Note: the PDK is modified. The flow below ran on IHP SG13G2 with a modified .lib file, in which the cells' delays, pin capacitances and power were randomly rescaled. The results are therefore not those of the original IHP SG13G2. The other PDK files (.lef, .gds, wire RC) are unchanged.

===== src/rtl/stack_arbiter.sv =====
// stack_arbiter: round-robin two-port arbiter/sequencer, sole master of stack_ctrl's command port.
// Optional WAIT_ACK timeout is compiled in when STACK_ARB_TIMEOUT_EN is defined.

module stack_arbiter_checker #(
  parameter int DATA_W = 8
) (
  input logic              clk,
  input logic              rst_n,
  input logic              stk_push,
  input logic              stk_pop,
  input logic [DATA_W-1:0] stk_din,
  input logic              ack_a,
  input logic              ack_b,
  input logic              err
);

  a_no_dual_strobe: assert property (@(posedge clk) disable iff (!rst_n)
    !(stk_push && stk_pop));

  a_push_single_cycle: assert property (@(posedge clk) disable iff (!rst_n)
    stk_push |=> !stk_push);

  a_pop_single_cycle: assert property (@(posedge clk) disable iff (!rst_n)
    stk_pop |=> !stk_pop);

  a_din_idle_zero: assert property (@(posedge clk) disable iff (!rst_n)
    (!stk_push && !stk_pop) |-> (stk_din == '0));

  a_single_ack: assert property (@(posedge clk) disable iff (!rst_n)
    !(ack_a && ack_b));

  a_err_with_ack: assert property (@(posedge clk) disable iff (!rst_n)
    err |-> (ack_a || ack_b));

endmodule

module stack_arbiter #(
  parameter int DATA_W  = 8,
  parameter int TIMEOUT = 15
) (
  input  logic              clk,
  input  logic              rst_n,
  input  logic              req_a,
  input  logic              req_b,
  input  logic              op_a,
  input  logic              op_b,
  input  logic [DATA_W-1:0] wdata_a,
  input  logic [DATA_W-1:0] wdata_b,
  output logic              ack_a,
  output logic              ack_b,
  output logic              err,
  output logic [DATA_W-1:0] rdata,
  output logic              stk_push,
  output logic              stk_pop,
  output logic [DATA_W-1:0] stk_din,
  input  logic [DATA_W-1:0] stk_dout,
  input  logic              stk_pushed,
  input  logic              stk_poped,
  input  logic              stk_full,
  input  logic              stk_empty
);

  typedef enum logic [2:0] {
    ST_IDLE      = 3'd0,
    ST_ISSUE     = 3'd1,
    ST_WAIT_ACK  = 3'd2,
    ST_WAIT_DATA = 3'd3,
    ST_DONE      = 3'd4
  } state_t;

  localparam logic PORT_A = 1'b0;
  localparam logic PORT_B = 1'b1;

  state_t            state_r;
  state_t            state_nxt_s;
  logic              last_r;
  logic              grant_r;
  logic              grant_nxt_s;
  logic              op_r;
  logic              op_nxt_s;
  logic [DATA_W-1:0] wdata_r;
  logic [DATA_W-1:0] wdata_nxt_s;
  logic              err_nxt_s;
  logic              rdata_clr_s;
  logic              rdata_cap_s;
  logic              timeout_s;

  logic              ack_a_r;
  logic              ack_b_r;
  logic              err_r;
  logic [DATA_W-1:0] rdata_r;
  logic              stk_push_r;
  logic              stk_pop_r;
  logic [DATA_W-1:0] stk_din_r;

`ifdef STACK_ARB_TIMEOUT_EN
  localparam int CNT_W = (TIMEOUT < 1) ? 1 : $clog2(TIMEOUT + 1);

  logic [CNT_W-1:0] cnt_r;

  // WAIT_ACK cycle counter; held at zero outside WAIT_ACK so each entry starts fresh
  always_ff @(posedge clk or negedge rst_n) begin
    if (!rst_n) begin
      cnt_r <= '0;
    end else if (state_r != ST_WAIT_ACK) begin
      cnt_r <= '0;
    end else if (cnt_r != CNT_W'(TIMEOUT)) begin
      cnt_r <= cnt_r + CNT_W'(1);
    end else begin
      cnt_r <= cnt_r;
    end
  end

  assign timeout_s = (state_r == ST_WAIT_ACK) && (cnt_r == CNT_W'(TIMEOUT));
`else
  assign timeout_s = 1'b0;
`endif

  // FSM state register plus the latched grant, op and write data
  always_ff @(posedge clk or negedge rst_n) begin
    if (!rst_n) begin
      state_r <= ST_IDLE;
      grant_r <= PORT_B;
      op_r    <= 1'b0;
      wdata_r <= '0;
    end else begin
      state_r <= state_nxt_s;
      grant_r <= grant_nxt_s;
      op_r    <= op_nxt_s;
      wdata_r <= wdata_nxt_s;
    end
  end

  // Next-state logic: arbitration in IDLE, full/empty rejection, acknowledge tracking
  always_comb begin
    state_nxt_s = state_r;
    grant_nxt_s = grant_r;
    op_nxt_s    = op_r;
    wdata_nxt_s = wdata_r;
    err_nxt_s   = 1'b0;
    rdata_clr_s = 1'b0;
    rdata_cap_s = 1'b0;
    case (state_r)
      ST_IDLE: begin
        if (req_a || req_b) begin
          if (req_a && req_b) begin
            grant_nxt_s = ~last_r;
          end else if (req_a) begin
            grant_nxt_s = PORT_A;
          end else begin
            grant_nxt_s = PORT_B;
          end
          op_nxt_s    = (grant_nxt_s == PORT_B) ? op_b : op_a;
          wdata_nxt_s = (grant_nxt_s == PORT_B) ? wdata_b : wdata_a;
          // Rejected commands never reach stack_ctrl
          if ((op_nxt_s && stk_full) || (!op_nxt_s && stk_empty)) begin
            state_nxt_s = ST_DONE;
            err_nxt_s   = 1'b1;
            rdata_clr_s = 1'b1;
          end else begin
            state_nxt_s = ST_ISSUE;
          end
        end else begin
          state_nxt_s = ST_IDLE;
        end
      end
      ST_ISSUE: begin
        state_nxt_s = ST_WAIT_ACK;
      end
      ST_WAIT_ACK: begin
        if (op_r && stk_pushed) begin
          state_nxt_s = ST_DONE;
        end else if (!op_r && stk_poped) begin
          state_nxt_s = ST_WAIT_DATA;
        end else if (timeout_s) begin
          state_nxt_s = ST_DONE;
          err_nxt_s   = 1'b1;
          rdata_clr_s = 1'b1;
        end else begin
          state_nxt_s = ST_WAIT_ACK;
        end
      end
      ST_WAIT_DATA: begin
        rdata_cap_s = 1'b1;
        state_nxt_s = ST_DONE;
      end
      ST_DONE: begin
        state_nxt_s = ST_IDLE;
      end
      default: begin
        state_nxt_s = ST_IDLE;
      end
    endcase
  end

  // Output registers, loaded from the next state so each pulse lines up with its FSM state
  always_ff @(posedge clk or negedge rst_n) begin
    if (!rst_n) begin
      last_r     <= PORT_B;
      ack_a_r    <= 1'b0;
      ack_b_r    <= 1'b0;
      err_r      <= 1'b0;
      rdata_r    <= '0;
      stk_push_r <= 1'b0;
      stk_pop_r  <= 1'b0;
      stk_din_r  <= '0;
    end else begin
      if (state_r == ST_DONE) begin
        last_r <= grant_r;
      end else begin
        last_r <= last_r;
      end
      ack_a_r    <= (state_nxt_s == ST_DONE) && (grant_nxt_s == PORT_A);
      ack_b_r    <= (state_nxt_s == ST_DONE) && (grant_nxt_s == PORT_B);
      err_r      <= err_nxt_s;
      stk_push_r <= (state_nxt_s == ST_ISSUE) && op_nxt_s;
      stk_pop_r  <= (state_nxt_s == ST_ISSUE) && !op_nxt_s;
      stk_din_r  <= (state_nxt_s == ST_ISSUE) ? wdata_nxt_s : '0;
      if (rdata_clr_s) begin
        rdata_r <= '0;
      end else if (rdata_cap_s) begin
        rdata_r <= stk_dout;
      end else begin
        rdata_r <= rdata_r;
      end
    end
  end

  assign ack_a    = ack_a_r;
  assign ack_b    = ack_b_r;
  assign err      = err_r;
  assign rdata    = rdata_r;
  assign stk_push = stk_push_r;
  assign stk_pop  = stk_pop_r;
  assign stk_din  = stk_din_r;

  stack_arbiter_checker #(
    .DATA_W (DATA_W)
  ) u_checker (
    .clk      (clk),
    .rst_n    (rst_n),
    .stk_push (stk_push_r),
    .stk_pop  (stk_pop_r),
    .stk_din  (stk_din_r),
    .ack_a    (ack_a_r),
    .ack_b    (ack_b_r),
    .err      (err_r)
  );

endmodule


===== config.mk =====
export PLATFORM = ihp-sg13g2
export DESIGN_NAME = stack_arbiter
export DESIGN_NICKNAME = d
export VERILOG_FILES = /design/src/rtl/stack_arbiter.sv
export SDC_FILE = /design/constraint.sdc
export NUM_CORES = 1
export LEC_CHECK = 0
export ABC_CLOCK_PERIOD_IN_PS = 3250
export BUFFER_PORTS_ARGS = -buffer_cell sg13g2_buf_2
export CELL_PAD_IN_SITES_DETAIL_PLACEMENT = 1
export CELL_PAD_IN_SITES_GLOBAL_PLACEMENT = 2
export CORE_MARGIN = 20
export CORE_UTILIZATION = 33
export DETAILED_ROUTE_END_ITERATION = 10
export LIB_FILES = /design/modified/sg13g2_stdcell_typ_1p20V_25C.lib
export PLACE_DENSITY = 0.95
export SLEW_MARGIN = 20
export SYNTH_ARGS = -nofsm -noshare
export SYNTH_HDL_FRONTEND = slang
export SYNTH_SLANG_ARGS = --single-unit

===== constraint.sdc =====
create_clock -name clk -period 3.25 [get_ports clk]
set_input_delay 0.4875 -clock clk [delete_from_list [all_inputs] [get_ports clk]]
set_output_delay 0.4875 -clock clk [all_outputs]
set_load 0.03 [all_outputs]

===== ihp-sg13g2_excerpts/config.mk =====
# From ihp-sg13g2/config.mk (excerpt)
# The design's config.mk overrides what is set with ?=.
export DONT_USE_CELLS += \
sg13g2_lgcp_1 \
sg13g2_sighold \
sg13g2_slgcp_1 \
sg13g2_dfrbp_2
export IO_PLACER_V ?= Metal2
export IO_PLACER_H ?= Metal3
export CORE_MARGIN ?= 17.5
export PLACE_DENSITY ?= 0.65
export MIN_ROUTING_LAYER    ?= Metal2
export MAX_ROUTING_LAYER    ?= Metal5

===== ihp-sg13g2_excerpts/tech.lef =====
# From ihp-sg13g2/lef/sg13g2_tech.lef (excerpt)
LAYER Metal2
  TYPE ROUTING ;
  DIRECTION VERTICAL ;
  PITCH 0.48 ;
  WIDTH 0.20 ;
END Metal2
LAYER Metal3
  TYPE ROUTING ;
  DIRECTION HORIZONTAL ;
  PITCH 0.42 ;
  WIDTH 0.20 ;
END Metal3
LAYER Metal4
  TYPE ROUTING ;
  DIRECTION VERTICAL ;
  PITCH 0.48 ;
  WIDTH 0.20 ;
END Metal4
LAYER Metal5
  TYPE ROUTING ;
  DIRECTION HORIZONTAL ;
  PITCH 0.42 ;
  WIDTH 0.20 ;
END Metal5
# From ihp-sg13g2/lef/sg13g2_stdcell.lef (excerpt)
SITE CoreSite
  CLASS CORE ;
  SIZE 0.48 BY 3.78 ;
END CoreSite

===== ihp-sg13g2_excerpts/setRC.tcl =====
# From ihp-sg13g2/setRC.tcl (excerpt)
# Resistance in kohm and capacitance in pF, per um of wire. Final timing uses extracted values instead.
set_layer_rc -layer Metal2 -resistance 2.53519E-03 -capacitance 1.69121E-04
set_layer_rc -layer Metal3 -resistance 1.54329E-03 -capacitance 1.82832E-04
set_layer_rc -layer Metal4 -resistance 6.31424E-04 -capacitance 1.66454E-04
set_layer_rc -layer Metal5 -resistance 6.84051E-04 -capacitance 8.57431E-05
set_wire_rc -signal -resistance 2.07259E-03 -capacitance 1.73072E-04
set_wire_rc -clock -resistance 2.48603E-03 -capacitance 1.44812E-04

===== ihp-sg13g2_excerpts/modified/cells.lib =====
/* Modified .lib (not the original IHP SG13G2 values) */
/* An excerpt, not the whole library; the values are the modified ones that the flow read. It holds,
   for a selection of cell families, the type with the most total area after synthesis of run 1. It
   also covers part of the worst setup path after layout of run 1. Delay tables are given for some
   arcs of that path, cut to the rows and columns near its slews and loads. Of an arc's conditions,
   only those that set its delay on the path are kept. Further tables are examples, with their first
   few index points only. Other cells, attributes and tables are omitted. */
/* /design/modified/sg13g2_stdcell_typ_1p20V_25C.lib (modified) */
library (sg13g2_stdcell_typ_1p20V_25C) {
  delay_model : table_lookup;
  capacitive_load_unit (1,pf);
  leakage_power_unit : "1pW";
  time_unit : "1ns";
  voltage_unit : "1V";
  nom_voltage : 1.2;
  power_lut_template (POWER_7x7ds1) {
    variable_1 : input_transition_time;
    variable_2 : total_output_net_capacitance;
  }
  lu_table_template (TIMING_DELAY_7x7ds1) {
    variable_1 : input_net_transition;
    variable_2 : total_output_net_capacitance;
  }
  power_lut_template (passive_POWER_7x1ds1) {
    variable_1 : input_transition_time;
  }
  cell (sg13g2_a21oi_1) {
    area : 9.072;
    cell_leakage_power : 53.8042;
    pin (Y) {
      direction : "output";
      function : "!((A1*A2)+B1)";
      timing () {
        related_pin : "A1";
        timing_sense : negative_unate;
        timing_type : combinational;
        cell_rise (TIMING_DELAY_7x7ds1) {
          index_1 ("0.0186, 0.0966");
          index_2 ("0.001, 0.0234, 0.039");
          values ( \
            "0.0534776, 0.203721, 0.306359", \
            "0.0828185, 0.240725, 0.343846" \
          );
        }
      }
    }
    pin (A1) {
      direction : "input";
      capacitance : 0.00337559;
      rise_capacitance : 0.00334423;
      fall_capacitance : 0.00340695;
    }
    pin (A2) {
      direction : "input";
      capacitance : 0.00341543;
      rise_capacitance : 0.00346732;
      fall_capacitance : 0.00336354;
    }
    pin (B1) {
      direction : "input";
      capacitance : 0.00322368;
      rise_capacitance : 0.00330266;
      fall_capacitance : 0.00314472;
    }
  }
  cell (sg13g2_and2_1) {
    area : 9.072;
    cell_leakage_power : 53.6679;
    pin (X) {
      direction : "output";
      function : "(A*B)";
      timing () {
        related_pin : "B";
        timing_sense : positive_unate;
        timing_type : combinational;
        cell_rise (TIMING_DELAY_7x7ds1) {
          index_1 ("0.0186, 0.0966");
          index_2 ("0.001, 0.0234");
          values ( \
            "0.123304, 0.24309", \
            "0.177101, 0.29826" \
          );
        }
      }
      internal_power () {
        related_pin : "B";
        rise_power (POWER_7x7ds1) {
          index_1 ("0.0186, 0.0966, 0.174");
          index_2 ("0.001, 0.0234");
          values ( \
            "0.00802574, 0.00843911", \
            "0.00777254, 0.00814257", \
            "0.00772641, 0.00803486" \
          );
        }
      }
    }
    pin (A) {
      direction : "input";
      capacitance : 0.00241543;
      rise_capacitance : 0.00241715;
      fall_capacitance : 0.0024137;
    }
    pin (B) {
      direction : "input";
      capacitance : 0.00240931;
      rise_capacitance : 0.00246002;
      fall_capacitance : 0.0023586;
    }
  }
  cell (sg13g2_buf_4) {
    area : 14.5152;
    cell_leakage_power : 242.895;
    pin (X) {
      direction : "output";
      function : "A";
      timing () {
        related_pin : "A";
        timing_sense : positive_unate;
        timing_type : combinational;
        cell_rise (TIMING_DELAY_7x7ds1) {
          index_1 ("0.0186, 0.0966");
          index_2 ("0.001, 0.0936, 0.156");
          values ( \
            "0.089287, 0.184555, 0.240022", \
            "0.141828, 0.238586, 0.293765" \
          );
        }
      }
    }
    pin (A) {
      direction : "input";
      capacitance : 0.00433152;
      rise_capacitance : 0.00451526;
      fall_capacitance : 0.00414778;
    }
  }
  cell (sg13g2_dfrbpq_1) {
    area : 48.9888;
    cell_leakage_power : 306.31;
    pin (Q) {
      direction : "output";
      function : "IQ";
      timing () {
        related_pin : "CLK";
        timing_sense : non_unate;
        timing_type : rising_edge;
        cell_rise (TIMING_DELAY_7x7ds1) {
          index_1 ("0.0186, 0.0966");
          index_2 ("0.0234, 0.039");
          values ( \
            "0.361136, 0.431741", \
            "0.423314, 0.494108" \
          );
        }
      }
    }
    pin (CLK) {
      direction : "input";
      capacitance : 0.00271429;
      rise_capacitance : 0.00290996;
      fall_capacitance : 0.002486;
      internal_power () {
        rise_power (passive_POWER_7x1ds1) {
          index_1 ("0.0186, 0.0966");
          values ( \
            "0.00773276, 0.00746235" \
          );
        }
      }
    }
    pin (D) {
      direction : "input";
      capacitance : 0.00139123;
      rise_capacitance : 0.00138134;
      fall_capacitance : 0.00140113;
    }
    pin (RESET_B) {
      direction : "input";
      capacitance : 0.00498493;
      rise_capacitance : 0.00499466;
      fall_capacitance : 0.00497681;
    }
    ff (IQ,IQN) {
      clear : "RESET_B'";
      clocked_on : "CLK";
      next_state : "D";
    }
  }
  cell (sg13g2_inv_1) {
    area : 5.4432;
    cell_leakage_power : 29.6115;
    pin (Y) {
      direction : "output";
      function : "!(A)";
      timing () {
        related_pin : "A";
        timing_sense : negative_unate;
        timing_type : combinational;
        cell_rise (TIMING_DELAY_7x7ds1) {
          index_1 ("0.0186, 0.0966");
          index_2 ("0.001, 0.0234");
          values ( \
            "0.020976, 0.0865948", \
            "0.0406301, 0.129927" \
          );
        }
      }
    }
    pin (A) {
      direction : "input";
      capacitance : 0.0028101;
      rise_capacitance : 0.00286082;
      fall_capacitance : 0.0027594;
    }
  }
  cell (sg13g2_mux2_1) {
    area : 18.144;
    cell_leakage_power : 155.194;
    pin (X) {
      direction : "output";
      function : "(!S*A0)+(S*A1)";
      timing () {
        related_pin : "S";
        timing_sense : negative_unate;
        timing_type : combinational;
        when : "(A0 * !A1)";
        cell_rise (TIMING_DELAY_7x7ds1) {
          index_1 ("0.3294, 0.6408");
          index_2 ("0.001, 0.0234");
          values ( \
            "0.3084, 0.415946", \
            "0.371405, 0.479319" \
          );
        }
      }
      internal_power () {
        related_pin : "S";
        rise_power (POWER_7x7ds1) {
          index_1 ("0.0186, 0.0966");
          index_2 ("0.001, 0.0234");
          values ( \
            "0.0108921, 0.0113488", \
            "0.0107825, 0.0112161" \
          );
        }
      }
    }
    pin (A0) {
      direction : "input";
      capacitance : 0.0030308;
      rise_capacitance : 0.00307708;
      fall_capacitance : 0.00298451;
    }
    pin (A1) {
      direction : "input";
      capacitance : 0.00314422;
      rise_capacitance : 0.00319032;
      fall_capacitance : 0.00309813;
    }
    pin (S) {
      direction : "input";
      capacitance : 0.00550484;
      rise_capacitance : 0.00555528;
      fall_capacitance : 0.00545439;
    }
  }
  cell (sg13g2_nand2_1) {
    area : 7.2576;
    cell_leakage_power : 39.8103;
    pin (Y) {
      direction : "output";
      function : "!(A*B)";
      timing () {
        related_pin : "B";
        timing_sense : negative_unate;
        timing_type : combinational;
        cell_fall (TIMING_DELAY_7x7ds1) {
          index_1 ("0.0966, 0.174");
          index_2 ("0.039, 0.0648, 0.108");
          values ( \
            "0.337406, 0.492519, 0.751758", \
            "0.388083, 0.545324, 0.805006" \
          );
        }
      }
    }
    pin (A) {
      direction : "input";
      capacitance : 0.0024819;
      rise_capacitance : 0.00251777;
      fall_capacitance : 0.00244603;
    }
    pin (B) {
      direction : "input";
      capacitance : 0.00256118;
      rise_capacitance : 0.00266259;
      fall_capacitance : 0.00245977;
    }
  }
  cell (sg13g2_nor2b_1) {
    area : 9.072;
    pin (Y) {
      direction : "output";
      function : "!(A+!B_N)";
      timing () {
        related_pin : "B_N";
        timing_sense : positive_unate;
        timing_type : combinational;
        cell_rise (TIMING_DELAY_7x7ds1) {
          index_1 ("0.174, 0.3294, 0.6408");
          index_2 ("0.001, 0.0234");
          values ( \
            "0.200643, 0.408787", \
            "0.249103, 0.458505", \
            "0.315491, 0.529823" \
          );
        }
      }
    }
    pin (A) {
      direction : "input";
      capacitance : 0.00353741;
      rise_capacitance : 0.00362683;
      fall_capacitance : 0.00344799;
    }
    pin (B_N) {
      direction : "input";
      capacitance : 0.00274178;
      rise_capacitance : 0.00277832;
      fall_capacitance : 0.00270525;
    }
  }
  cell (sg13g2_nor3_2) {
    area : 16.3296;
    cell_leakage_power : 83.5695;
    pin (Y) {
      direction : "output";
      function : "!(A+B+C)";
    }
    pin (A) {
      direction : "input";
      capacitance : 0.00696922;
      rise_capacitance : 0.00688963;
      fall_capacitance : 0.00704882;
    }
    pin (B) {
      direction : "input";
      capacitance : 0.00695968;
      rise_capacitance : 0.00695768;
      fall_capacitance : 0.00696166;
    }
    pin (C) {
      direction : "input";
      capacitance : 0.00674194;
      rise_capacitance : 0.00694921;
      fall_capacitance : 0.00653465;
    }
  }
  cell (sg13g2_o21ai_1) {
    area : 9.072;
    cell_leakage_power : 77.2504;
    pin (Y) {
      direction : "output";
      function : "!((A1+A2)*B1)";
      timing () {
        related_pin : "A1";
        timing_sense : negative_unate;
        timing_type : combinational;
        cell_rise (TIMING_DELAY_7x7ds1) {
          index_1 ("0.0186, 0.0966");
          index_2 ("0.001, 0.0234");
          values ( \
            "0.0882308, 0.295188", \
            "0.12586, 0.337962" \
          );
        }
      }
    }
    pin (A1) {
      direction : "input";
      capacitance : 0.00316926;
      rise_capacitance : 0.00325633;
      fall_capacitance : 0.00308218;
    }
    pin (A2) {
      direction : "input";
      capacitance : 0.00314016;
      rise_capacitance : 0.00331589;
      fall_capacitance : 0.00296444;
    }
    pin (B1) {
      direction : "input";
      capacitance : 0.00301705;
      rise_capacitance : 0.00310164;
      fall_capacitance : 0.00293246;
    }
  }
}

# results with the modified .lib
* Word level (Yosys, flattened, before mapping)
Index checks and enable logic that the tools add are counted.
** Storage, ports and cells
- Register bits after elaboration :: 35
- Logic and storage cells :: 60
- Output and inout bits :: 21
** Cells by class
- Bitwise logic cells :: 2
- Multiplexer cells :: 24
- Equality and inequality tests :: 6
- Reductions and logical operators :: 16
** Operator list (number)
- $mux 8 :: 6
- $mux 1 :: 14
- $pmux 3 s4 :: 1
- $logic_and 1x1->1 :: 9
- $mux 3 :: 3
- $eq 3x1->1 const B :: 2
- $eq 3x2->1 const B :: 2
- $eq 3x3->1 const B :: 2
- $logic_not 1->1 :: 3
- $logic_not 3->1 :: 1
- $logic_or 1x1->1 :: 2
- $not 1->1 :: 2
- $reduce_bool 2->1 :: 1

* Depth between registers and ports, before layout
Gate-level depths: netlist of run 1.
- Word-level depth :: 13
- Mapped depth :: 6
- Depth with buffers taken out :: 5

* Worst setup path after synthesis of run 1
OpenSTA, ideal clock, no wires.
- Kind :: input port to flip-flop
- Start :: in op_a
- End :: reg rdata_r[0], in the netlist rdata[0]
- Data required time :: 3.052 ns
- Path buffers :: 1
- Setup slack :: 1.618 ns
- Setup time :: 0.198 ns
- Arrival :: 1.434 ns
- Stages on the path :: 5
- Cells stage by stage :: mux2_1 -> and3_2 -> o21ai_1 -> buf_4 -> and2_1
** Between the ends
- Longest elaborated chain between the ends :: 8
- Elaborated cells between the ends (all ways) :: 10
- Classes of those cells :: mux (5); reduce/logical (5)
** RTL lines
- start: declaration :: RTL line 45 : input logic op_a,
- $mux 1 (*) :: RTL line 153 : op_nxt_s = (grant_nxt_s == PORT_B) ? op_b : op_a;
- $logic_not 1->1 :: RTL line 156 : if ((op_nxt_s && stk_full) || (!op_nxt_s && stk_empty)) begin
- $logic_and 1x1->1 :: RTL line 156
- $logic_or 1x1->1 (*) :: RTL line 156
- $mux 1 (*) :: RTL line 156
- $mux 1 (*) :: RTL line 145 : if (req_a || req_b) begin
- $mux 1 (*)
- $mux 8 or $reduce_bool 2->1 (tied branches)
- end signal: assignment :: RTL line 222 : rdata_r <= stk_dout;
- end signal: assignment :: RTL line 224 : rdata_r <= rdata_r;
- end: declaration :: RTL line 91 : logic [DATA_W-1:0] rdata_r;
Every way passes the cells marked *; elsewhere a longest branch is shown, timed or not.
A chain may end at the register's enable or synchronous reset.

* Worst setup path after layout of run 1
- Start :: reg state_r[1]
- End :: reg rdata_r[1], in the netlist rdata[1]
** Between the ends
- Longest elaborated chain between the ends :: 3
- Elaborated cells between the ends (all ways) :: 6
- Classes of those cells :: eq/ne (1); mux (3); reduce/logical (2)
** RTL lines
- start: declaration :: RTL line 74 : state_t state_r;
- start signal: assignment :: RTL line 127 : state_r <= state_nxt_s;
- $eq 3x2->1 or $logic_not 3->1 (tied branches) :: RTL line 143 : case (state_r)
- $mux 1 (on tied branches)
- $reduce_bool 2->1 (no line) or $mux 8 (tied branches)
Parallel ways exist; a longest one is shown, timed or not.

* The excerpt's cells in the synthesized netlist of run 1
** Instances and area
- dfrbpq_1 :: number 27, area of all instances 1322.7 µm²
- mux2_1 :: number 19, area of all instances 344.7 µm²
- and2_1 :: number 18, area of all instances 163.3 µm²
- a21oi_1 :: number 6, area of all instances 54.4 µm²
- nand2_1 :: number 6, area of all instances 43.5 µm²
- nor3_2 :: number 2, area of all instances 32.7 µm²
- buf_4 :: number 2, area of all instances 29.0 µm²
- nor2b_1 :: number 3, area of all instances 27.2 µm²
- inv_1 :: number 4, area of all instances 21.8 µm²
- o21ai_1 :: number 2, area of all instances 18.1 µm²
- types not in the excerpt (9) :: number 13, area of all instances 127.0 µm²
- total :: number 102, area of all instances 2184.5 µm²

* Worst setup path after layout of run 1, arc by arc
Loads are pin plus wire capacitance. Wire resistance can move a delay away from a plain table lookup.
** Start of the path
- Kind :: flip-flop to flip-flop
- Launch clock arrival :: 0.2568 ns
** Arcs
- dfrbpq_1 :: pins CLK->Q, edges rise->rise, wire delay to the input 0.0000 ns, slew at the input 0.0566 ns, fanout 6, output load 0.0336 pF, arc delay 0.4369 ns, arrival at the output 0.6937 ns
- nor2b_1 :: pins B_N->Y, edges rise->rise, wire delay to the input 0.0004 ns, slew at the input 0.2305 ns, fanout 2, output load 0.0069 pF, arc delay 0.2731 ns, arrival at the output 0.9672 ns
- nand2_1 :: pins B->Y, edges rise->fall, wire delay to the input 0.0000 ns, slew at the input 0.1517 ns, fanout 8, output load 0.0572 pF, arc delay 0.4828 ns, arrival at the output 1.4500 ns
- mux2_1 :: pins S->X, edges fall->rise, wire delay to the input 0.0018 ns, slew at the input 0.5052 ns, fanout 1, output load 0.0069 pF, arc delay 0.3724 ns, arrival at the output 1.8242 ns
- and2_1 :: pins B->X, edges rise->rise, wire delay to the input 0.0001 ns, slew at the input 0.0788 ns, fanout 1, output load 0.0030 pF, arc delay 0.1755 ns, arrival at the output 1.9998 ns
** End of the path
- Arrival :: 1.9998 ns
- Data required time :: 3.3127 ns
- Setup slack :: 1.3128 ns

# results with the modified .lib
==> results of run 1 <==
[final cells by class]
| cell class | count | area (µm²) | share of cell area (%) |
|---|---|---|---|
| flip-flops and latches | 27 | 1320 | 48.0 |
| clock inverters | 1 | 5.44 | 0.197 |
| clock buffers | 5 | 72.6 | 2.63 |
| multi-input cells | 68 | 802 | 29.1 |
| repair buffers | 60 | 533 | 19.3 |
| inverters | 4 | 21.8 | 0.789 |
[final timing paths]
| check | from | end | slack, ns | cells after the start |
|---|---|---|---|---|
| min in group asynchronous | rst_n | last_r | 0.54 | 1 |
| max in group asynchronous | rst_n | rdata[2] | 1.97 | 3 |
| setup reg to reg | state_r[1] | rdata[1] | 1.31 | 4 |
| hold reg to reg | last_r | last_r | 0.51 | 2 |
| hold / removal | stk_empty | stk_pop | 0.43 | 2 |
| setup / recovery | state_r[1] | rdata[1] | 1.31 | 4 |
[sequential cells by signal, summed over array words and instances, names as in the netlist]
signal    flops
grant_r       1
rdata         8
op_r          1
err           1
ack_b         1
stk_push      1
last_r        1
stk_din       8
state_r       3
ack_a         1
stk_pop       1
[routing by layer]
metal | part of all wire, % | GRT usage (%)
Metal2 | 53 | 12.3
Metal3 | 46 | 7.48
Metal4 | 0.81 | 0
Metal5 | 0 | 0
[cells in the final DEF (no fill, tap or decap), types with 2 or more instances in the layout]
cell      instances
dfrbpq_1         27
buf_4             5
a21oi_1           6
nor2b_1           3
buf_1             6
mux2_1           19
nand2b_1          2
nor2_1            4
buf_2            54
nor3_2            2
o21ai_1           2
inv_1             5
and2_1           18
nand2_1           6
[through the flow]
step / instance area, µm² / hold slack [ns] / util (%) / cells
4_1_cts: 2760 / 0.427 / 45.0 / 165
3_5_place_dp: 2680 / 0.490 / 43.7 / 159
3_3_place_gp: 2680 / 0.453 / 43.7 / 159
2_1_floorplan: 2180 / 0.425 / - / 102
6_report: 2760 / 0.434 / 45.0 / 165
5_1_grt: 2760 / 0.415 / 45.0 / 165
[critical path, cell delays in order, from the launching register on]
cell and delay, ns:
dfrbpq_1 0.44, nor2b_1 0.27, nand2_1 0.48, mux2_1 0.37, and2_1 0.18
[power groups by stage]
stage / sequential, mW / combinational (mW) / clock (mW)
floorplan: 0.536 / 0.179 / 0
global placement: 0.472 / 0.350 / 0
detailed placement: 0.476 / 0.363 / 0
CTS: 0.471 / 0.365 / 0.123
global route: 0.479 / 0.391 / 0.136
finish: 0.470 / 0.359 / 0.117
[cell families (layout without fill, tap and decap cells)]
family          count (synthesis)  in the layout  synth area share, %
simple gates                   39             39                 16.5
flops                          27             27                 60.5
buf+inv                         7             70                 2.74
mux                            19             19                 15.8
compound gates                 10             10                 4.40
==> results.sh, run 1 <==
export IMPL_switchingPower_mw=0.304
export IMPL_pwr_share_clk_pct=12.4
export IMPL_cts_setup_buffers=0
export IMPL_yosysWarningCount=1
export IMPL_power_density_nw_per_um2=343
export IMPL_p_int_mw=0.642
export IMPL_yosysTopAreaCell="dfrbpq_1"
export IMPL_hold_class="primary input to register"
export IMPL_n_antenna_cell=0
export IMPL_ant_nets=0
export IMPL_synthCells=102
export IMPL_drv_fanout=0
export IMPL_fillers=427
export IMPL_ctsResizeCount=0
export IMPL_grt_first_pass_wirelength_mm=7.34
export IMPL_path_clk_slew_ns=0.06
export IMPL_swShare_pct=32.1
export IMPL_crit_type="register to register"
export IMPL_crit_fanout=8
export IMPL_fp_dieH_um=121
export IMPL_syn_area_um2=2180
export IMPL_seq_area_frac_synth_pct=60.5
export IMPL_syn_area_per_cell_um2=21.4
export IMPL_nets=200
export IMPL_die_w_um=121
export IMPL_ys_top_cells_by_area="dfrbpq_1, mux2_1, and2_1"
export IMPL_drv_cap=0
export IMPL_htree_levels=2
export IMPL_synthTopCellsByCount="dfrbpq_1, mux2_1, and2_1"
export IMPL_cp_data_required_time_ns=3.31
export IMPL_final_setup_tns_ns=0
export IMPL_status="completed"
export IMPL_fp_row_count=20
export IMPL_port_buffers=54
export IMPL_drt_pre_antenna_iters=4
export IMPL_grt_use_total_pct=4.81
export IMPL_clock_path_buffers=2
export IMPL_leakage_nw=111
export IMPL_cts_tree="done"
export IMPL_wl_metal2_mm=2.56
export IMPL_seqPwrFrac_pct=49.7
export IMPL_antenna_found_initial=0
export IMPL_initial_core_util_pct=35.6
export IMPL_metal4_length_um=39
export IMPL_nWellTaps=0
export IMPL_cts_root_buffer="buf_4"
export IMPL_routabilityCongestion=0.515
export IMPL_max_slew_worst_pin_slew_ns=0.505
export IMPL_finalSetupViolCount=0
export IMPL_layout_min_cycle_time_ns=1.94
export IMPL_metal3_wirelength_mm=2.23
export IMPL_dp_hpwl_mm=4.18
export IMPL_maxSlewHeadroom_pct=79.9
export IMPL_wirelength_mm=4.83
export IMPL_vdd_drop_max_v=0.00180
export IMPL_total_power_mw=0.946
export IMPL_finalCritPeriodShare_pct=59.6
export IMPL_fmax_mhz=516
export IMPL_drt_iter0_markers=31
export IMPL_drive_above_1_share_pct=38.2
export IMPL_crit_path_start_kind="register"
export IMPL_cts_buffers=5
export IMPL_syn_nets=136
export IMPL_wl_per_cell_um=29.2
export IMPL_finalHoldViolations=0
export IMPL_ys_flop_type="dfrbpq_1"
export IMPL_dp_slack_ns=1.15
export IMPL_grt_pass1_vias=1082
export IMPL_clock_latency_ns=0.26
export IMPL_ys_types=19
export IMPL_postCtsHoldBufs=0
export IMPL_arrival_ns=2.00
export IMPL_drc=0
export IMPL_ys_ff_latch=27
export IMPL_core_um2=6130
export IMPL_grt_max_degree=9
export IMPL_yosysMostFrequentCell="dfrbpq_1"
export IMPL_netlist_area_leader_share_pct=60.5
export IMPL_vias=919
export IMPL_end_kind="register"
export IMPL_rsz0062_at_grt="false"
export IMPL_final_max_slew_viol_count=0
export IMPL_grt_overflow_total=0
export IMPL_die_area_um2=14700
export IMPL_area_growth_pct=26.2
export IMPL_pwr_share_comb_pct=37.9
export IMPL_boundaryPins=55
export IMPL_drt_vias_per_instance=5.57
export IMPL_skew_ns=0.00535
export IMPL_fin_ws_ns=1.31
export IMPL_clkSinkCount=27
Power figures use the tool's default switching activity.
==> inputs of run 2 (changes only) <==
--- a/config.mk
+++ b/config.mk
@@ -5,15 +5,15 @@
 export SDC_FILE = /design/constraint.sdc
 export NUM_CORES = 1
 export LEC_CHECK = 0
-export ABC_CLOCK_PERIOD_IN_PS = 3250
+export ABC_CLOCK_PERIOD_IN_PS = 2000
 export BUFFER_PORTS_ARGS = -buffer_cell sg13g2_buf_2
 export CELL_PAD_IN_SITES_DETAIL_PLACEMENT = 1
 export CELL_PAD_IN_SITES_GLOBAL_PLACEMENT = 2
 export CORE_MARGIN = 20
-export CORE_UTILIZATION = 33
+export CORE_UTILIZATION = 31
 export DETAILED_ROUTE_END_ITERATION = 10
 export LIB_FILES = /design/modified/sg13g2_stdcell_typ_1p20V_25C.lib
-export PLACE_DENSITY = 0.95
+export PLACE_DENSITY = 0.91
 export SLEW_MARGIN = 20
 export SYNTH_ARGS = -nofsm -noshare
 export SYNTH_HDL_FRONTEND = slang
==> constraint.sdc (replaced) <==
create_clock -name clk -period 2 [get_ports clk]
set_input_delay 0.3 -clock clk [delete_from_list [all_inputs] [get_ports clk]]
set_output_delay 0.3 -clock clk [all_outputs]
set_load 0.03 [all_outputs]
# results with the modified .lib
==> results.sh, run 2 (same netlist as run 1, synthesis figures left out) <==
export IMPL_hold_depth=2
export IMPL_cpMaxStageDelayCell="dfrbpq_1"
export IMPL_drive_above_1_share_pct=38.2
export IMPL_max_slew_worst_pin_slew_ns=0.307
export IMPL_cp_top_family="simple AND/OR/NAND/NOR gates"
export IMPL_nWellTaps=0
export IMPL_cts_root_buffer="buf_4"
export IMPL_total_power_mw=1.55
export IMPL_core_um2=6630
export IMPL_rsz0062_at_grt="false"
export IMPL_htree_levels=2
export IMPL_r2r_start="state_r[0]"
export IMPL_end_kind="register"
export IMPL_wirelength_mm=4.96
export IMPL_clkSinkCount=27
export IMPL_pwr_share_clk_pct=12.2
export IMPL_power_density_nw_per_um2=555
export IMPL_vias=918
export IMPL_finalCritPeriodShare_pct=90.7
export IMPL_worst_r2r_setup_slack_ns=0.19
export IMPL_grt_first_pass_wirelength_mm=7.43
export IMPL_clock_latency_ns=0.26
export IMPL_crit_fanout=8
export IMPL_finalHoldViolations=0
export IMPL_cts_buffers=5
export IMPL_fp_row_count=21
export IMPL_maxSlewHeadroom_pct=87.8
export IMPL_dp_hpwl_mm=4.23
export IMPL_fp_dieH_um=124
export IMPL_design_area_um2=2800
export IMPL_placed_area_um2=2700
export IMPL_layout_min_cycle_time_ns=1.81
export IMPL_finalSetupViolCount=0
export IMPL_routabilityCongestion=0.551
export IMPL_wl_metal2_mm=2.59
export IMPL_drv_fanout=0
export IMPL_metal3_wirelength_mm=2.33
export IMPL_skew_ns=0.00543
export IMPL_arrival_ns=1.88
export IMPL_cts_tree="done"
export IMPL_switchingPower_mw=0.498
export IMPL_cp_num_buf_inv=1
export IMPL_clock_path_buffers=2
export IMPL_seqPwrFrac_pct=49.2
export IMPL_final_common_cell="buf_2"
export IMPL_die_area_um2=15400
export IMPL_final_setup_tns_ns=0
export IMPL_p_int_mw=1.05
export IMPL_vdd_drop_max_v=0.00198
export IMPL_fmax_mhz=551
export IMPL_path_clk_slew_ns=0.06
export IMPL_final_max_slew_viol_count=0
export IMPL_ant_nets=0
export IMPL_dp_slack_ns=0.162
export IMPL_leakage_nw=126
export IMPL_swShare_pct=32.1
export IMPL_reg2reg_to="rdata[2]"
export IMPL_utilization_pct=42.2
export IMPL_holdPathEnd="stk_pop"
export IMPL_crit_chain="nor3_2 > nor2b_2 > o21ai_1 > buf_1 > and2_1"
export IMPL_area_growth_pct=28.2
export IMPL_grt_overflow_total=0
export IMPL_slowest_delay_ns=0.40
export IMPL_final_cell_mix="buf_2, dfrbpq_1, mux2_1"
export IMPL_drt_pre_antenna_iters=4
export IMPL_drt_iter0_markers=45
export IMPL_grt_max_degree=9
export IMPL_pwr_share_comb_pct=38.6
export IMPL_worstHoldStart="stk_empty"
export IMPL_n_antenna_cell=0
export IMPL_drv_cap=0
export IMPL_antenna_found_initial=0
export IMPL_drt_vias_per_instance=5.40
export IMPL_initial_core_util_pct=33.0
export IMPL_hold_class="primary input to register"
export IMPL_wl_per_cell_um=29.1
export IMPL_fin_ws_ns=0.187
export IMPL_nets=205
export IMPL_grt_pass1_vias=1034
export IMPL_boundaryPins=55
export IMPL_status="completed"
export IMPL_drc=0
export IMPL_grt_use_total_pct=4.51
export IMPL_metal4_length_um=39
export IMPL_cp_data_required_time_ns=2.07
export IMPL_rr_worst_depth=5
export IMPL_die_w_um=124
export IMPL_port_buffers=54
export IMPL_crit_path_start_kind="register"
export IMPL_crit_type="register to register"
run 2: cell types whose count changed in the layout (fill, tap and decap cells not counted):
cell	previous run	this run
buf_1	6	10
buf_2	54	55
nor2b_1	3	2
nor2b_2	0	1
run 2: power by group through the flow:
| stage | combinational, mW | sequential, mW | clock, mW |
|---|---|---|---|
| final | 0.600 | 0.764 | 0.189 |
| after floorplan | 0.291 | 0.871 | 0 |
| after global routing | 0.655 | 0.775 | 0.214 |
| after global placement | 0.578 | 0.762 | 0 |
| after CTS | 0.599 | 0.763 | 0.197 |
| after detailed placement | 0.597 | 0.769 | 0 |
run 2: worst reg2reg max path, stage by stage, from the launching register on:
cell	delay [ns]
dfrbpq_1	0.40
nor3_2	0.31
nor2b_2	0.31
o21ai_1	0.20
buf_1	0.22
and2_1	0.18
run 2: how the worst max path moves through the flow:
stage / start / end / slack [ns] / cells after the start
floorplan: state_r[0] / stk_din[0] / 0.50 / 4
global placement: op_a / rdata[0] / 0.27 / 6
detailed placement: state_r[0] / rdata[3] / 0.16 / 5
CTS: state_r[0] / rdata[2] / 0.10 / 5
global route: state_r[0] / stk_din[4] / 0.01 / 5
finish: state_r[0] / rdata[2] / 0.19 / 5
run 2: cell type report:
type	count	area, µm²
clock inverters	1	5.44
multi-input cells	68	806
clock buffers	5	72.6
repair buffers	65	572
inverters	4	21.8
flip-flops and latches	27	1320
fillers	466	3830
run 2: layer usage:
layer / track usage (%) / part of all wire [%] / up-vias
Metal1: - / - / 501
Metal2: 10.4 / 52 / 411
Metal3: 7.93 / 47 / 6
Metal4: 0 / 0.79 / 0
Metal5: 0 / 0 / -
run 2: through the flow:
stage | hold WS [ns] | std cells
floorplan | 0.399 | 102
global placement | 0.464 | 161
detailed placement | 0.477 | 161
CTS | 0.239 | 167
global route | 0.243 | 170
finish | 0.242 | 170
run 2: repair_timing:
action	CTS	global route
setup buffers	0	3
setup endpoints to repair	0	8
resized for setup	0	1
hold buffers	0	0
==> inputs of run 3 (changes only) <==
--- a/config.mk
+++ b/config.mk
@@ -14,6 +14,7 @@
 export DETAILED_ROUTE_END_ITERATION = 10
 export LIB_FILES = /design/modified/sg13g2_stdcell_typ_1p20V_25C.lib
 export PLACE_DENSITY = 0.91
+export RECOVER_POWER = 25
 export SLEW_MARGIN = 20
 export SYNTH_ARGS = -nofsm -noshare
 export SYNTH_HDL_FRONTEND = slang
# results with the modified .lib
==> results.sh, run 3 (same netlist as run 1, synthesis figures left out) <==
export IMPL_drv_fanout=0
export IMPL_wl_per_cell_um=29.2
export IMPL_cts_tree="done"
export IMPL_leakage_nw=126
export IMPL_final_max_slew_viol_count=0
export IMPL_ant_nets=0
export IMPL_finalSetupViolCount=0
export IMPL_hold_depth=2
export IMPL_rsz0062_at_grt="false"
export IMPL_boundaryPins=55
export IMPL_port_buffers=54
export IMPL_reg2reg_to="stk_din[4]"
export IMPL_placedCellCount=161
export IMPL_dp_hpwl_mm=4.23
export IMPL_grt_use_total_pct=4.51
export IMPL_antenna_found_initial=0
export IMPL_final_cell_mix="buf_2, dfrbpq_1, mux2_1"
export IMPL_clock_path_buffers=2
export IMPL_area_growth_pct=28.1
export IMPL_power_density_nw_per_um2=555
export IMPL_drt_vias_per_instance=5.41
export IMPL_fin_cells=170
export IMPL_initial_core_util_pct=33.0
export IMPL_fp_row_count=21
export IMPL_hold_class="primary input to register"
export IMPL_wirelength_mm=4.96
export IMPL_drt_iter0_markers=45
export IMPL_fillers=467
export IMPL_drt_pre_antenna_iters=4
export IMPL_drc=0
export IMPL_clkSinkCount=27
export IMPL_cts_root_buffer="buf_4"
export IMPL_cts_buffers=5
export IMPL_final_setup_tns_ns=0
export IMPL_nWellTaps=0
export IMPL_core_um2=6630
export IMPL_maxSlewHeadroom_pct=87.7
export IMPL_grt_pass1_vias=1034
export IMPL_status="completed"
export IMPL_layout_min_cycle_time_ns=1.81
export IMPL_r2r_start="state_r[0]"
export IMPL_fmax_mhz=552
export IMPL_drive_above_1_share_pct=37.6
export IMPL_finalCritPeriodShare_pct=90.6
export IMPL_skew_ns=0.00599
export IMPL_grt_overflow_total=0
export IMPL_die_area_um2=15400
export IMPL_arrival_ns=1.87
export IMPL_path_clk_slew_ns=0.06
export IMPL_end_kind="register"
export IMPL_clock_latency_ns=0.26
export IMPL_die_w_um=124
export IMPL_holdPathEnd="stk_pop"
export IMPL_n_antenna_cell=0
export IMPL_drv_cap=0
export IMPL_max_slew_worst_pin_slew_ns=0.309
export IMPL_htree_levels=2
export IMPL_worstHoldStart="stk_empty"
export IMPL_vdd_drop_max_v=0.00197
export IMPL_finalHoldViolations=0
export IMPL_cp_data_required_time_ns=2.06
export IMPL_crit_type="register to register"
export IMPL_worst_r2r_setup_slack_ns=0.19
export IMPL_final_common_cell="buf_2"
export IMPL_grt_max_degree=9
export IMPL_grt_first_pass_wirelength_mm=7.43
export IMPL_nets=205
export IMPL_crit_fanout=8
export IMPL_rr_worst_depth=5
export IMPL_crit_path_start_kind="register"
export IMPL_routabilityCongestion=0.551
export IMPL_vias=920
export IMPL_fp_dieH_um=124
## run 3: cell count changes in the layout (fill, tap and decap cells not counted)
cell   previous run  this run
buf_2            55        54
buf_1            10        11
## run 3: area by class of cell
cell class              instances  area, µm²  share of cell area, %
clock inverters                 1       5.44                  0.195
flip-flops and latches         27       1320                   47.3
clock buffers                   5       72.6                   2.59
repair buffers                 65        570                   20.4
inverters                       4       21.8                  0.778
multi-input cells              68        806                   28.8
## run 3: power by group
group	internal [mW]	total, mW	switching [mW]
logic	0.278	0.599	0.321
registers	0.691	0.764	0.0724
clock network	0.0849	0.190	0.105
## run 3: worst max-delay path by stage
stage | startpoint | end | cells past startpoint
3_3_place_gp | op_a | rdata[0] | 6
4_1_cts | state_r[0] | rdata[2] | 5
3_5_place_dp | state_r[0] | rdata[3] | 5
6_report | state_r[0] | stk_din[4] | 5
5_1_grt | state_r[0] | stk_din[4] | 5
2_1_floorplan | state_r[0] | stk_din[0] | 4
## run 3: critical path, stage by stage (launching register included)
cell,delay (ns)
dfrbpq_1,0.40
nor3_2,0.31
nand2b_2,0.19
nor3_2,0.26
buf_1,0.24
and2_1,0.21
## run 3: routing by layer
layer,wire length [µm],vias to the layer above,track usage (%),part of all wire [%]
Metal1,-,501,-,-
Metal4,39,0,0,0.79
Metal5,0,-,0,0
Metal3,2340,6,7.93,47
Metal2,2580,413,10.4,52
## run 3: repair_timing
item,4_1_cts,5_1_grt
endpoints found under the setup margin,0,8
resized for setup,0,1
setup buffers,0,3
hold buffers,0,0
## run 3: stage by stage
| stage | total power, mW | area [µm²] | util [%] | hold WS (ns) | worst slack [ns] |
|---|---|---|---|---|---|
| 4_1_cts | 1.56 | 2770 | 41.8 | 0.239 | 0.101 |
| 3_3_place_gp | 1.34 | 2700 | 40.7 | 0.464 | 0.265 |
| 3_5_place_dp | 1.37 | 2700 | 40.7 | 0.477 | 0.162 |
| 6_report | 1.55 | 2800 | 42.2 | 0.241 | 0.188 |
| 5_1_grt | 1.64 | 2800 | 42.2 | 0.243 | 0.0101 |
| 2_1_floorplan | 1.16 | 2180 | - | 0.399 | 0.501 |
